$ cat config.mk
export PLATFORM = asap7
export DESIGN_NAME = counter_cycle_scheduler_flat
export DESIGN_NICKNAME = d
export VERILOG_FILES = /design/src/rtl/agc_ctr_pkg.sv /design/src/rtl/counter_cycle_scheduler_if.sv /design/src/rtl/ctr_prio_enc.sv /design/src/rtl/counter_cycle_scheduler.sv /design/src/flat_wrapper.sv
export SDC_FILE = /design/constraint.sdc
export NUM_CORES = 1
export LEC_CHECK = 0
export BUFFER_PORTS_ARGS = -buffer_cell BUFx2_ASAP7_75t_R
export CORE_MARGIN = 1
export CORE_UTILIZATION = 55
export CORNER = WC
export DETAILED_ROUTE_END_ITERATION = 12
export PLACE_DENSITY_LB_ADDON = 0.3
export SETUP_SLACK_MARGIN = 50.0
export SLEW_MARGIN = 30
export SYNTH_ARGS = -nofsm -noshare
export SYNTH_HDL_FRONTEND = slang
export SYNTH_HIERARCHICAL = 1
export SYNTH_MINIMUM_KEEP_SIZE = 0
export SYNTH_SLANG_ARGS = --single-unit
$ cat constraint.sdc
# times in ps, capacitances in fF
create_clock -name SIM_CLK -period 730 [get_ports SIM_CLK]
set_clock_uncertainty 20 [all_clocks]
set_input_delay 146 -clock SIM_CLK [delete_from_list [all_inputs] [get_ports SIM_CLK]]
set_output_delay 146 -clock SIM_CLK [all_outputs]
set_load 5 [all_outputs]
$ cat src/rtl/agc_ctr_pkg.sv
// Shared definitions for the involuntary counter-cycle scheduler:
// FSM state encoding, counter address width and default counter base address.
package agc_ctr_pkg;

    typedef enum logic [1:0] {
        ST_IDLE = 2'd0,
        ST_CYC  = 2'd1,
        ST_POST = 2'd2
    } ctr_state_e;

    localparam int CADR_W  = 6;
    localparam int STEAL_W = 4;

    localparam logic [CADR_W-1:0] CTR_BASE_DEF = 6'o30;

endpackage

$ cat src/rtl/counter_cycle_scheduler_if.sv
// Counter request/acknowledge bundle between the counter sources, the
// scheduler and the sequence generator.
interface counter_cycle_scheduler_if #(
    parameter int NREQ = 8
);
    import agc_ctr_pkg::*;

    // Handshake: a source raises REQ_P/REQ_M (level); each rising edge registers
    // exactly one request. There is no ready: the scheduler answers with a
    // one-clock ACK (plus PINC or MINC) at T06 of the MCT it stole for that source.
    logic [NREQ-1:0]   REQ_P;
    logic [NREQ-1:0]   REQ_M;
    logic [NREQ-1:0]   GRANT;
    logic [NREQ-1:0]   ACK;
    logic [NREQ-1:0]   PENDING;
    logic              CTRCYC;
    logic              PINC;
    logic              MINC;
    logic [CADR_W-1:0] CADR;

    modport master (
        output REQ_P, REQ_M,
        input  GRANT, ACK, PENDING, CTRCYC, PINC, MINC, CADR
    );

    modport slave (
        input  REQ_P, REQ_M,
        output GRANT, ACK, PENDING, CTRCYC, PINC, MINC, CADR
    );

endinterface

$ cat src/rtl/ctr_prio_enc.sv
// Combinational lowest-index-wins priority encoder with a valid flag.
module ctr_prio_enc #(
    parameter int N  = 8,
    parameter int IW = 3
) (
    input  logic [N-1:0]  req,
    output logic          valid,
    output logic [IW-1:0] idx
);

    // Scanning downward lets the lowest set index overwrite the others.
    always_comb begin
        valid = |req;
        idx   = '0;
        for (int i = N - 1; i >= 0; i--) begin
            if (req[i]) idx = IW'(i);
        end
    end

endmodule

$ cat src/rtl/counter_cycle_scheduler.sv
// Steals instruction MCTs for PINC/MINC counter cycles: edge-captured requests,
// a T12 decision, a T06 commit, and a starvation guard on consecutive steals.
module counter_cycle_scheduler
    import agc_ctr_pkg::*;
#(
    parameter int                NREQ      = 8,
    parameter logic [CADR_W-1:0] CTR_BASE  = CTR_BASE_DEF,
    parameter int                MAX_STEAL = 4
) (
    input  logic                        SIM_CLK,
    input  logic                        SIM_RST,
    input  logic                        GOJAM,
    input  logic                        T12,
    input  logic                        T06,
    input  logic                        INHINC,
    counter_cycle_scheduler_if.slave    bus,
    output ctr_state_e                  dbg_state
);

    localparam int IW = (NREQ > 1) ? $clog2(NREQ) : 1;

    ctr_state_e        state, state_nx;
    logic [STEAL_W-1:0] steal_cnt, steal_nx;
    logic [NREQ-1:0]   req_p_q, req_m_q;
    logic [NREQ-1:0]   pp, pm, pp_nx, pm_nx;
    logic [NREQ-1:0]   grant, grant_nx;
    logic [CADR_W-1:0] cadr, cadr_nx;
    logic              dir_plus, dir_nx;
    logic [NREQ-1:0]   rise_p, rise_m, cancel, eligible, ack_vec;
    logic              commit;
    logic              enc_valid;
    logic [IW-1:0]     enc_idx;

    assign rise_p   = bus.REQ_P & ~req_p_q;
    assign rise_m   = bus.REQ_M & ~req_m_q;
    // A source with both directions pending nets to zero and is never served.
    assign cancel   = pp & pm;
    assign eligible = pp ^ pm;

    ctr_prio_enc #(.N(NREQ), .IW(IW)) u_prio_enc (
        .req   (eligible),
        .valid (enc_valid),
        .idx   (enc_idx)
    );

    always_comb begin
        state_nx = state;
        steal_nx = steal_cnt;
        grant_nx = grant;
        cadr_nx  = cadr;
        dir_nx   = dir_plus;
        commit   = (state == ST_CYC) && T06 && !GOJAM;
        ack_vec  = commit ? grant : '0;
        pp_nx    = (pp & ~cancel & ~(dir_plus ? ack_vec : '0)) | rise_p;
        pm_nx    = (pm & ~cancel & ~(dir_plus ? '0 : ack_vec)) | rise_m;

        if (GOJAM) begin
            state_nx = ST_IDLE;
            steal_nx = '0;
            grant_nx = '0;
            cadr_nx  = '0;
            dir_nx   = 1'b0;
            pp_nx    = '0;
            pm_nx    = '0;
        end else if (T12) begin
            // Every T12 is a fresh decision, including a CYC whose T06 never came.
            if (enc_valid && !INHINC && (steal_cnt < STEAL_W'(MAX_STEAL))) begin
                state_nx = ST_CYC;
                grant_nx = NREQ'(1) << enc_idx;
                cadr_nx  = CTR_BASE + CADR_W'(enc_idx);
                dir_nx   = pp[enc_idx];
                steal_nx = (steal_cnt == '1) ? steal_cnt : steal_cnt + 1'b1;
            end else begin
                state_nx = ST_IDLE;
                steal_nx = '0;
                grant_nx = '0;
                cadr_nx  = '0;
                dir_nx   = 1'b0;
            end
        end else if (commit) begin
            state_nx = ST_POST;
        end
    end

    always_ff @(posedge SIM_CLK or negedge SIM_RST) begin
        if (!SIM_RST) begin
            state     <= ST_IDLE;
            steal_cnt <= '0;
            req_p_q   <= '0;
            req_m_q   <= '0;
            pp        <= '0;
            pm        <= '0;
            grant     <= '0;
            cadr      <= '0;
            dir_plus  <= 1'b0;
        end else begin
            state     <= state_nx;
            steal_cnt <= steal_nx;
            req_p_q   <= bus.REQ_P;
            req_m_q   <= bus.REQ_M;
            pp        <= pp_nx;
            pm        <= pm_nx;
            grant     <= grant_nx;
            cadr      <= cadr_nx;
            dir_plus  <= dir_nx;
        end
    end

    assign bus.GRANT   = grant;
    assign bus.CADR    = cadr;
    assign bus.CTRCYC  = (state != ST_IDLE);
    assign bus.ACK     = ack_vec;
    assign bus.PINC    = commit && dir_plus;
    assign bus.MINC    = commit && !dir_plus;
    assign bus.PENDING = pp | pm;
    assign dbg_state   = state;

endmodule
$ cat src/flat_wrapper.sv
// flat-port wrapper written by rule: the top's interface ports become plain ports
module counter_cycle_scheduler_flat import agc_ctr_pkg::*;
#(
    parameter int                NREQ      = 8,
    parameter logic [CADR_W-1:0] CTR_BASE  = CTR_BASE_DEF,
    parameter int                MAX_STEAL = 4
)
  (SIM_CLK, SIM_RST, GOJAM, T12, T06, INHINC, dbg_state, bus_REQ_P, bus_REQ_M, bus_GRANT, bus_ACK, bus_PENDING, bus_CTRCYC, bus_PINC, bus_MINC, bus_CADR);
  counter_cycle_scheduler_if #(.NREQ(NREQ)) bus_i ();
  input  logic SIM_CLK;
  input  logic SIM_RST;
  input  logic GOJAM;
  input  logic T12;
  input  logic T06;
  input  logic INHINC;
  output ctr_state_e dbg_state;
  input wire logic [$bits(bus_i.REQ_P)-1:0] bus_REQ_P;
  input wire logic [$bits(bus_i.REQ_M)-1:0] bus_REQ_M;
  output wire logic [$bits(bus_i.GRANT)-1:0] bus_GRANT;
  output wire logic [$bits(bus_i.ACK)-1:0] bus_ACK;
  output wire logic [$bits(bus_i.PENDING)-1:0] bus_PENDING;
  output wire logic [$bits(bus_i.CTRCYC)-1:0] bus_CTRCYC;
  output wire logic [$bits(bus_i.PINC)-1:0] bus_PINC;
  output wire logic [$bits(bus_i.MINC)-1:0] bus_MINC;
  output wire logic [$bits(bus_i.CADR)-1:0] bus_CADR;
  assign bus_i.REQ_P = bus_REQ_P;
  assign bus_i.REQ_M = bus_REQ_M;
  assign bus_GRANT = bus_i.GRANT;
  assign bus_ACK = bus_i.ACK;
  assign bus_PENDING = bus_i.PENDING;
  assign bus_CTRCYC = bus_i.CTRCYC;
  assign bus_PINC = bus_i.PINC;
  assign bus_MINC = bus_i.MINC;
  assign bus_CADR = bus_i.CADR;
  counter_cycle_scheduler #(.NREQ(NREQ), .CTR_BASE(CTR_BASE), .MAX_STEAL(MAX_STEAL)) u_core (.SIM_CLK(SIM_CLK), .SIM_RST(SIM_RST), .GOJAM(GOJAM), .T12(T12), .T06(T06), .INHINC(INHINC), .bus(bus_i), .dbg_state(dbg_state));
endmodule
Word level (Yosys, flattened, before mapping). Cells that the tools add are included.

Add/sub/neg operators: 2. $lt $le $gt $ge: 2. Equal/unequal tests: 3. Shift-type cells: 1. Mux-type cells: 32. Bitwise logic cells: 16. Reductions and logical operators: 14.

Operators by type and width (count): 2-to-1 mux 8 bit (8); AND 8 bit (7); NOT 8 bit (5); 2-to-1 mux 3 bit (8); OR 8 bit (3); 2-to-1 mux 6 bit (3); 2-to-1 mux 4 bit (4); OR reduction 8 bit (1); << shifter 1 x 3 -> 8 bit (first input constant) (1); bitwise XOR 8 bit (1); adder 5 x 3 -> 6 bit (first input constant) (1); logical AND 1 bit (6); 2-to-1 mux 2 bit (3); 2-to-1 mux 1 bit (5); adder 4 x 1 -> 4 bit (second input constant) (1); equality test 4 bit (second input constant) (1); less-than comparator 3 x 4 -> 1 bit (second input constant) (1); less-than comparator 4 x 3 -> 1 bit (second input constant) (1); nonzero test 2 bit (2); binary-select mux 1 bit (select 3 bit) (1); zero test 1 bit (3); inequality test 3 bit (second input constant) (1); nonzero test 3 bit (1); equality test 2 x 1 -> 1 bit (second input constant) (1); AND reduction 2 bit (1).

Flip-flop bits (word level): 53.

Logic depth before layout (Yosys ltp). Gate-level depths: netlist (run 1).

Depth in word-level cells: 14. Gate-level depth with buffers: 9. Depth with buffers taken out: 8.

Cells and area by module. The synthesis (run 1) kept the hierarchy.

Modules (own cells, without submodules): counter_cycle_scheduler (times used 1, cells an instance 229, area an instance 34.700 um^2, sequential area each 18.954 um^2); ctr_prio_enc (times used 1, cells an instance 17, area an instance 1.429 um^2, sequential area each 0.000 um^2).

Least setup slack after synthesis (run 1). OpenSTA, ideal clock, no wires.

Kind: reg-to-reg. Start: register u_core.pp[0]. End: register u_core.dir_plus. Arrival: 492.9 ps. Slack: 206.0 ps. Stages on the path, launching flop included: 10. Path buffers: 2. Cells stage by stage: DFFASRHQNx1 XOR2x2 INVx1 AND3x1 AO221x1 BUFx3 OA211x2 OR3x1 AO32x1 BUFx2.

Cells in the longest elaborated chain, start to end: 7.

RTL lines: start: declaration (line counter_cycle_scheduler.sv:25) `logic [NREQ-1:0] pp, pm, pp_nx, pm_nx;`; start signal: assignment (line counter_cycle_scheduler.sv:101) `pp <= pp_nx;`; bitwise XOR 8 bit (line counter_cycle_scheduler.sv:38) `assign eligible = pp ^ pm;`; via u_core.eligible[0] (line counter_cycle_scheduler.sv:29) `logic [NREQ-1:0] rise_p, rise_m, cancel, eligible, ack_vec;`; 2-to-1 mux 3 bit (line ctr_prio_enc.sv:16) `if (req[i]) idx = IW'(i);`; via u_core.enc_idx[0] (line counter_cycle_scheduler.sv:32) `logic [IW-1:0] enc_idx;`; binary-select mux 1 bit (select 3 bit) (line counter_cycle_scheduler.sv:71) `dir_nx = pp[enc_idx];`; 2-to-1 mux 1 bit (implied by the code) (line counter_cycle_scheduler.sv:71); 2-to-1 mux 1 bit (line counter_cycle_scheduler.sv:67) `if (enc_valid && !INHINC && (steal_cnt < STEAL_W'(MAX_STEAL))) begin`; 2-to-1 mux 1 bit (line counter_cycle_scheduler.sv:65) `end else if (T12) begin`; 2-to-1 mux 1 bit (line counter_cycle_scheduler.sv:57) `if (GOJAM) begin`; end signal: assignment (line counter_cycle_scheduler.sv:105) `dir_plus <= dir_nx;`; end: declaration (line counter_cycle_scheduler.sv:28) `logic dir_plus, dir_nx;`.

The timed path passes the listed nets, and every way through them passes these cells. The select of a mux whose other input is x is not followed. A chain may end at the register's enable or synchronous reset.

Worst setup path in the final report (run 1).
Start: register u_core.state[1], in the netlist u_core/dbg_state[1]. End: output bus_ACK[2].

Cells in the longest elaborated chain, start to end: 4.

RTL lines: start: declaration (line counter_cycle_scheduler.sv:22) `ctr_state_e state, state_nx;`; start signal: assignment (line counter_cycle_scheduler.sv:97) `state <= state_nx;`; equality test 2 x 1 -> 1 bit (line counter_cycle_scheduler.sv:52) `commit = (state == ST_CYC) && T06 && !GOJAM;`; logical AND 1 bit (2 in series) (line counter_cycle_scheduler.sv:52); 2-to-1 mux 8 bit (line counter_cycle_scheduler.sv:53) `ack_vec = commit ? grant : '0;`; end: declaration (line flat_wrapper.sv:20) `output wire logic [$bits(bus_i.ACK)-1:0] bus_ACK;`.

No other way between the ends.

==> results.md, run 1 <==
- Run status: complete, no violations
- Share of flip-flops with an asynchronous set or reset after synthesis: 1.00
- Initial core utilization: 0.573
- Final critical-path required period: 594 ps
- Type of element capturing the critical path: output port
- First-pass GRT wire length: between 1000 and 1500 microns
- Cell leakage power: around 0.42 uW
- Share of power burned in registers: 0.457
- Placer's final routability congestion estimate: roughly 0.56
- Final net count: around 360
- Max cap viols: 0
- Switching fraction of total power: 0.351
- Number of warnings issued by yosys: 34
- Via total after detailed routing: roughly 2500
- Largest voltage drop on the vdd net: 810 uV
- Required arrival time at the worst endpoint: roughly 560 ps
- Post-CTS setup buffer count: 0
- HPWL after detailed placement: a little over 500 microns
- Combined flip-flop and latch cell area: between 15 and 20 sq um
- Biggest area contributors in the synthesized netlist: DFFASRHQNx1, OA211x2, INVx1
- Total of cells resized after clock tree synthesis: 0
- H-Tree Level Count: 2
- Post-Synthesis Cells: between 200 and 250
- Aggregate negative setup slack: 0 ps
- Fraction of final layout cells sized beyond drive strength 1: 0.407
- Reg2reg path depth: 8
- Number of buffers on the longest clock path: 2
- Hold-fix buffers, CTS: 0
- Unrepaired setup endpoints after global routing: false
- Clock net sink count: 50
- Synth unique cells: 29
- Register bit count reported by yosys: 50
- Detailed-route vias per instance: between 6 and 7
- Number of placement rows: 29
- Multi-input logic area: approximately 13 sq um
- Power per unit of standard cell area: 2580 nW/um^2
- Dpl cells: roughly 390
- Final setup violating endpoints: 0
- Max-slew headroom at the worst pin: 0.437
- Number of DRC markers in iteration 0: around 120
- Clock Root Buffer: BUFx2
- Peak clock frequency supported by timing: between 1500 and 2000 MHz
- Sequential cell area fraction in the yosys report: 0.525
- Area share of the leading cell type in the synthesized netlist: 0.525
- Remaining design rule violation count: 0
- Endpoint arrival time on the critical path: ~430 ps
- Area overhead of the layout relative to synthesis: 20.0%
- Mapped Avg Cell Area: around 0.15 sq um
- Pre-CTS WS: between 150 and 200 ps
- Kind of launch point of the worst setup path: flip-flop
- Worst min-delay path class: input pin to async pin
- Most frequent cell after synthesis: DFFASRHQNx1
- Core outline area: about 63 sq um
- Min setup slack post-route: 136 ps
- Most used standard cells in the synthesized netlist: DFFASRHQNx1, INVx1, OA211x2
- Worst-margin pin slew: around 180 ps
- Port-buffer cells: 55
- Classification of the worst setup path: flip-flop to output port
- Hold violation count in the final report: 0
- Antenna diode instance count: 0
- Total wire length after detailed routing: ~640 microns
- Part of the total power dissipated in combinational logic: 0.306
- Width of the die: around 10 microns
- Top-level port count: between 50 and 60
- Detail-routed net length per standard cell: ~1.6 microns
- Number of max-slew violations in the final report: 0
- Post-route clock period utilization: 0.813
- Synthesized area: around 36 sq um
- Commonest register cell after synthesis: DFFASRHQNx1
- Clock slew at reported path FFs: 60 ps
- Number of buffers created by CTS: 5
- Cell-internal power: between 70 and 80 uW
- Critical register-to-register path endpoint: u_core/dir_plus$_DFFE_PN0P_
- Worst-case register-to-register setup slack: about 190 ps
- Final Non-Filler Cells: 397
- Power spent charging and discharging nets: around 39 uW
- Via count of the first global-routing pass: around 2200
- Largest net degree at the start of global routing: 20
- Startpoint of the most critical register-to-register path: u_core/pp[4]$_DFF_PN0_
- Total Die Area: between 100 and 150 sq um
- Cell taking the most area after synthesis: DFFASRHQNx1
- TritonCTS clock tree: built
- Vertical die dimension: 10.1 microns
- Crit-path max FO: 10
- Clock Latency Late Sink: ~82 ps
- Number of search-and-repair iterations in the first detailed-routing pass: 4
- Antenna Violating Nets Remaining: 0
- Clock share of power: 0.237
- Total of fill cells in the finished design: 343
- GRT Overall Usage: 0.0800
- Residual overflow from global routing: 0
-- metal layers --
layer  track usage  wire length [microns]
M2           0.171                    214
M6               0                      0
M5          0.0283                     29
M4          0.0296                     74
M7               0                      0
M3           0.164                    323
-- worst max-delay path by stage --
| stage | startpoint | end | slack [ps] | cells past startpoint |
|---|---|---|---|---|
| 2_1_floorplan | u_core/pp[0]$_DFF_PN0_ | u_core/dir_plus$_DFFE_PN0P_ | 206 | 9 |
| 3_3_place_gp | GOJAM | bus_ACK[1] | 172 | 4 |
| 3_5_place_dp | GOJAM | bus_ACK[0] | 171 | 4 |
| 4_1_cts | u_core/dbg_state[1]$_DFFE_PN0P_ | bus_ACK[0] | 135 | 4 |
| 5_1_grt | u_core/dbg_state[1]$_DFFE_PN0P_ | bus_ACK[7] | 115 | 4 |
| 6_report | u_core/dbg_state[1]$_DFFE_PN0P_ | bus_ACK[2] | 136 | 4 |
-- power groups by stage --
stage          combinational [uW]  sequential (uW)  clock, uW
6_report                     34.2             51.1       26.5
5_1_grt                      35.8             51.4       28.6
4_1_cts                      34.1             51.1       26.8
3_5_place_dp                 34.0             52.5          0
3_3_place_gp                 33.3             52.4          0
2_1_floorplan                27.5             52.0          0
-- placed cells by master, fill, tap and decap left out, types with 2 or more instances in the layout --
cell         instances
OA21x2              19
OA211x2             20
TIEHIx1             50
DFFASRHQNx1         50
INVx1               46
OR4x1                2
BUFx2               61
NAND2x1             13
NOR2x1              12
OR5x1                3
AO32x1              11
AND2x2              19
OR3x1                3
AO21x1               6
OR2x2                2
XOR2x2               8
-- cell families after synthesis --
kind of cell	count (synthesis)	share of synthesized area
buffers and inverters	68	0.104
XOR/XNOR	8	0.0355
other	2	0.00242
AO/OA/AOI/OAI	60	0.183
AND/OR/NAND/NOR	58	0.151
flip-flops	50	0.525
-- through the flow --
stage	instance area, sq um	hold slack [ps]	util	power (uW)
floorplan	38.3	73.6	-	79.5
global placement	42.5	76.7	0.674	85.7
detailed placement	42.8	78.0	0.680	86.5
CTS	43.4	29.7	0.688	112
global route	43.4	23.9	0.688	116
finish	43.4	31.6	0.688	112
-- final cells by class --
class | instances | area share
tap | 58 | 0.0390
clock buffer | 6 | 0.0124
inverter | 48 | 0.0501
multi-input combinational | 126 | 0.308
timing repair buffer | 58 | 0.102
sequential | 50 | 0.437
tie | 51 | 0.0514
-- sequential cells by signal (all words and copies together) (netlist names) --
register / flops
u_core/bus.CADR: 4
u_core/bus.GRANT: 8
u_core/dbg_state: 2
u_core/dir_plus: 1
u_core/pm: 8
u_core/pp: 8
u_core/req_m_q: 8
u_core/req_p_q: 8
u_core/steal_cnt: 3
-- critical path, cell delays in order (launching register included) --
cell	delay, ps
DFFASRHQNx1	125
INVx2	30
OR4x1	98
NOR2x1	39
BUFx2	51
Power figures use the tool's default switching activity.
==> run 2, diff against run 1 <==
- CORE_UTILIZATION: 55 -> 50
- clock period: 730 -> 500 ps (I/O delays scaled with it)
==> run 2 against run 1 <==
- the flow now finishes with violations (negative setup slack)
- design area is 11% higher
- cell count grew 12%
- total power increased by 56%
- sequential power grew 44%
- die area rose by 8.0%
- largest cell class unchanged
==> results.md, run 2 (synthesis results as in run 1) <==
- Number of DRC markers in iteration 0: 70
- Final setup violating endpoints: 2
- Total power of the final layout: around 170 uW
- Total wire length after detailed routing: about 750 microns
- Peak clock frequency supported by timing: just under 2000 MHz
- TritonCTS clock tree: built
- Max cap viols: 0
- Top-level port count: 57
- Startpoint of the most critical register-to-register path: u_core/pp[4]$_DFF_PN0_
- Hold violation count in the final report: 0
- Clock slew at reported path FFs: roughly 70 ps
- Largest net degree at the start of global routing: 28
- First-pass GRT wire length: roughly 1200 microns
- Most frequent standard cell in the layout excluding fill and tap cells: BUFx2
- CP max stage cell: DFFASRHQNx1
- Crit path largest cell delay: 109 ps
- Antenna diode instance count: 0
- Worst min-delay path class: input pin to async pin
- Placer's final routability congestion estimate: ~0.57
- Cell-internal power: 110 uW
- Worst-margin pin slew: 164 ps
- Required arrival time at the worst endpoint: approximately 380 ps
- Share of the core filled with cells in the final layout: 0.684
- Crit-path max FO: 3
- Endpoint arrival time on the critical path: around 390 ps
- Multi-input logic area: between 10 and 15 sq um
- Total Die Area: 110 sq um
- Share of power burned in registers: 0.422
- Startpoint of the worst setup timing path: u_core/dbg_state[1]$_DFFE_PN0P_
- Power per unit of standard cell area: ~3600 nW/um^2
- Clock Latency Late Sink: approximately 86 ps
- Clock Root Buffer: BUFx2
- Number of buffers created by CTS: 5
- Pre-CTS WS: approximately 16 ps
- Unrepaired setup endpoints after global routing: true
- Vertical die dimension: 10.5 microns
- Detailed-route vias per instance: between 6 and 7
- Switching fraction of total power: 0.361
- Final net count: between 400 and 500
- Post-route clock period utilization: 1.01
- Wire length on M2: 252 microns
- Power spent charging and discharging nets: 62.8 uW
- Clock share of power: 0.242
- Run status: complete, but fails checks
- Area overhead of the layout relative to synthesis: 33.6%
- H-Tree Level Count: 2
- Fraction of final layout cells sized beyond drive strength 1: 0.508
- Top routing layer used: M5
- Min setup slack post-route: -6.77 ps
- Post-Route Hold Slack: 4.32 ps
- Number of placement rows: 31
- Detail-routed net length per standard cell: 1.67 microns
- M4 wire length: 71 microns
- Total buffers and inverters traversed by the critical path: 4
- Clock net sink count: 50
- Antenna Violating Nets Remaining: 0
- Classification of the worst setup path: flip-flop to output port
- Number of search-and-repair iterations in the first detailed-routing pass: 3
- Violated checks: negative setup slack
- Total of fill cells in the finished design: ~390
- Width of the die: between 10 and 15 microns
- Family with the most delay on the worst path: flip-flops
- M3 WL: just under 400 microns
- Port-buffer cells: 55
- Part of the total power dissipated in combinational logic: 0.336
- GRT Overall Usage: 0.0863
- Via total after detailed routing: 2751
- Cell repeated most along the worst path: BUFx3
- Final critical-path required period: about 500 ps
- Remaining design rule violation count: 0
- Combined flip-flop and latch cell area: 19.0 sq um
- Cell Chain, Critical Path: INVx2, BUFx3, OR5x1, INVx1, BUFx3
- Core outline area: 70.5 sq um
- Residual overflow from global routing: 0
- Cell leakage power: approximately 0.53 uW
- Number of max-slew violations in the final report: 0
- Max-slew headroom at the worst pin: 0.488
- Commonest cells after routing, fill and taps aside: BUFx2, DFFASRHQNx1, TIEHIx1
- Largest voltage drop on the vdd net: about 1400 uV
- Kind of launch point of the worst setup path: flip-flop
- HPWL after detailed placement: about 550 microns
- Via count of the first global-routing pass: 2671
- Initial core utilization: 0.512
- Number of buffers on the longest clock path: 2
- Type of element capturing the critical path: output port
run 2: cell types whose count changed in the layout (fill, tap and decap cells not counted), sizes merged:
cell / delta
BUF: +43
AO221: +1
INV: +1
run 2: metal layers:
metal	vias to the layer above	global-route usage
M1	1026	-
M2	1510	0.178
M3	177	0.186
M4	38	0.0265
M5	0	0.0294
M6	0	0
M7	-	0
run 2: through the flow:
| step | setup TNS [ps] | instance area [sq um] | cells |
|---|---|---|---|
| 6_report | -10.4 | 48.3 | 446 |
| 4_1_cts | -8.81 | 47.9 | 443 |
| 2_1_floorplan | -10.2 | 38.6 | 295 |
| 3_3_place_gp | 0 | 43.9 | 409 |
| 3_5_place_dp | 0 | 43.9 | 409 |
| 5_1_grt | -94.6 | 48.3 | 446 |
run 2: path summary, 6_finish.rpt:
path	to	slack (ps)	cells after the start
max in group asynchronous	u_core/req_p_q[1]$_DFF_PN0_	305	2
hold / removal	u_core/steal_cnt[1]$_DFFE_PN0P_	4	1
hold reg to reg	u_core/bus.CADR[2]$_DFFE_PN0P_	82	2
min in group SIM_CLK	u_core/req_p_q[5]$_DFF_PN0_	8	2
setup reg to reg	u_core/dir_plus$_DFFE_PN0P_	18	8
setup / recovery	bus_PINC	-7	5
run 2: cell type report:
cell class                      instances  share of cell area
Multi-Input combinational cell        127               0.292
Inverter                               48              0.0459
Sequential cell                        50               0.393
Clock buffer                            6              0.0112
Clock inverter                          1             0.00151
Tap cell                               62              0.0375
Tie cell                               51              0.0462
Timing Repair Buffer                  101               0.173
run 2: repair_timing:
action / in CTS / in global routing
setup buffers: 10 / 3
endpoints found under the hold margin: 16 / 0
hold buffers: 16 / 0
pin swaps: 17 / 13
cloned: 1 / 0
endpoints found under the setup margin: 23 / 26
resized for setup: 39 / 7
run 2: power groups by stage:
stage	clock (uW)	combinational, uW	sequential, uW
after global placement	0	52.2	75.2
final	42.0	58.4	73.4
after floorplan	0	41.5	75.9
after global routing	44.9	60.9	73.8
after detailed placement	0	52.6	75.4
after CTS	42.3	57.2	73.4
run 2: worst reg2reg max path, stage delays in order (launching register included):
cell         delay, ps
DFFASRHQNx1        114
XOR2x2              57
OR3x1               45
INVx1               18
AO221x2             62
NAND2x1             19
OA211x2             56
OR3x1               45
AO32x1              48
==> run 3, diff against run 2 <==
--- a/constraint.sdc
+++ b/constraint.sdc
@@ -4,3 +4,3 @@
 set_input_delay 100 -clock SIM_CLK [delete_from_list [all_inputs] [get_ports SIM_CLK]]
 set_output_delay 100 -clock SIM_CLK [all_outputs]
-set_load 5 [all_outputs]
+set_load 2 [all_outputs]
==> run 3 against run 2 <==
- the flow now finishes without violations
- sequential share of layout area rose by 0.31 points
- flip-flop and latch count did not move
- fmax grew 3.3%
- count of clock-buffer cells in the layout increased by 2
- total power increased by 3.5%
- worst hold slack better by 4.1 ps
- highest routed layer unchanged
==> results.md, run 3 (synthesis results as in run 1) <==
- H-Tree Level Count: 2
- Hold violation count in the final report: 0
- Top-level port count: 57
- Commonest cells after routing, fill and taps aside: BUFx2, DFFASRHQNx1, TIEHIx1
- Aggregate negative setup slack: 0 ps
- Initial core utilization: 0.512
- Critical hold path startpoint: bus_REQ_M[6]
- Number of search-and-repair iterations in the first detailed-routing pass: 4
- Largest net degree at the start of global routing: 27
- M2 Track Usage GR: 0.184
- Power per unit of standard cell area: 3760 nW/um^2
- Most utilized layer in the global route result: M2
- Clock Root Buffer: BUFx2
- Antenna Violating Nets Remaining: 0
- Total Die Area: ~110 sq um
- Number of placement rows: 31
- Endpoint of the worst hold path: u_core/req_m_q[6]$_DFF_PN0_
- GRT Overall Usage: 0.0852
- Worst-margin pin slew: 171 ps
- Worst min-delay path class: input pin to flip-flop
- First-pass GRT wire length: between 1000 and 1500 microns
- Clock slew at reported path FFs: 68 ps
- Max-slew headroom at the worst pin: 0.464
- Startpoint of the most critical register-to-register path: u_core/pp[0]$_DFF_PN0_
- Min setup slack post-route: ~9.4 ps
- Final critical-path required period: just under 500 ps
- TritonCTS clock tree: built
- Number of DRC markers in iteration 0: between 50 and 60
- Crit-path max FO: 6
- Endpoint arrival time on the critical path: ~550 ps
- Total wire length after detailed routing: around 750 microns
- Most frequent standard cell in the layout excluding fill and tap cells: BUFx2
- Residual overflow from global routing: 0
- Placer's final routability congestion estimate: between 0.5 and 0.6
- Critical register-to-register path endpoint: u_core/dir_plus$_DFFE_PN0P_
- HPWL after detailed placement: between 500 and 600 microns
- Clock net sink count: 50
- GR M3 Demand/Resource: 0.175
- Required arrival time at the worst endpoint: roughly 560 ps
- Width of the die: about 11 microns
- Hold Path Cell Cnt: 2
- Pre-CTS WS: approximately 15 ps
- Area overhead of the layout relative to synthesis: 32.5%
- Number of buffers on the longest clock path: 2
- Classification of the worst setup path: flip-flop to flip-flop
- Post-route clock period utilization: 0.981
- Type of element capturing the critical path: flip-flop
- Via count of the first global-routing pass: 2640
- Core outline area: between 70 and 80 sq um
- Kind of launch point of the worst setup path: flip-flop
- Max cap viols: 0
- Total power of the final layout: 180 uW
- Unrepaired setup endpoints after global routing: true
- Number of max-slew violations in the final report: 0
- Final setup violating endpoints: 0
- Port-buffer cells: 55
- Cell leakage power: between 0.5 and 0.6 uW
- Run status: complete, no violations
- Remaining design rule violation count: 0
- Fraction of final layout cells sized beyond drive strength 1: 0.495
- Via total after detailed routing: between 2000 and 3000
- M4 usage in global routing: 0.0250
- Peak clock frequency supported by timing: ~2000 MHz
- Detail-routed net length per standard cell: between 1.5 and 2 microns
- Antenna diode instance count: 0
- Final net count: a little over 400
- Worst-case register-to-register setup slack: ~9.4 ps
- Detailed-route vias per instance: 6.29
- Largest voltage drop on the vdd net: between 1000 and 1500 uV
- Vertical die dimension: ~11 microns
- Reg2reg path depth: 8
- Number of buffers created by CTS: 5
- Clock Latency Late Sink: around 86 ps
[run 3: worst max-delay path by stage]
| stage | start | endpoint | slack, ps | depth (start not counted) |
|---|---|---|---|---|
| 2_1_floorplan | u_core/pm[0]$_DFF_PN0_ | u_core/dir_plus$_DFFE_PN0P_ | -10 | 9 |
| 3_3_place_gp | u_core/pp[0]$_DFF_PN0_ | u_core/dir_plus$_DFFE_PN0P_ | 24 | 8 |
| 3_5_place_dp | u_core/pp[0]$_DFF_PN0_ | u_core/dir_plus$_DFFE_PN0P_ | 15 | 8 |
| 4_1_cts | u_core/dbg_state[1]$_DFFE_PN0P_ | bus_ACK[0] | 9 | 5 |
| 5_1_grt | u_core/dbg_state[1]$_DFFE_PN0P_ | bus_ACK[3] | -5 | 5 |
| 6_report | u_core/pp[0]$_DFF_PN0_ | u_core/dir_plus$_DFFE_PN0P_ | 9 | 8 |
[run 3: stage by stage]
step	utilization	instance area [sq um]	hold slack, ps	cells
6_report	0.679	47.9	8.41	450
4_1_cts	0.673	47.4	8.36	448
3_3_place_gp	0.626	44.2	77.5	412
5_1_grt	0.679	47.9	2.54	450
2_1_floorplan	-	38.6	51.8	295
3_5_place_dp	0.626	44.2	78.3	412
[run 3: worst max-delay path, cell delays in order (launching register included)]
cell and delay (ps):
DFFASRHQNx1 111, XOR2x2 60, OR3x1 48, INVx1 18
AO221x2 62, NAND2x1 20, OA211x2 56, OR3x1 45
AO32x1 47
[run 3: where the power goes]
| part | switching, uW | total (uW) | internal (uW) |
|---|---|---|---|
| Clock | 27.9 | 49.3 | 21.4 |
| Sequential | 3.66 | 73.2 | 69.5 |
| Combinational | 28.1 | 57.4 | 28.9 |
| Total | 59.7 | 180 | 120 |
[run 3: metal layers]
metal | routed length, microns | part of all wire
M7 | 0 | 0
M4 | 77 | 0.10
M2 | 260 | 0.35
M5 | 41 | 0.055
M3 | 371 | 0.49
M6 | 0 | 0
[run 3: timing repair]
item | 4_1_cts | 5_1_grt
hold buffers | 16 | 0
endpoints found under the hold margin | 16 | 0
setup endpoints to repair | 22 | 27
resized for setup | 17 | 8
setup buffers | 11 | 2
pin swaps | 23 | 15
gates cloned | 1 | 0
[run 3: cell type report]
| class | count | area (sq um) |
|---|---|---|
| timing repair buffer | 104 | 8.16 |
| tap | 62 | 1.81 |
| sequential | 50 | 19.0 |
| inverter | 48 | 2.23 |
| multi-input combinational | 127 | 13.7 |
| tie | 51 | 2.23 |
| clock buffer | 8 | 0.816 |
| fill | 374 | 22.6 |
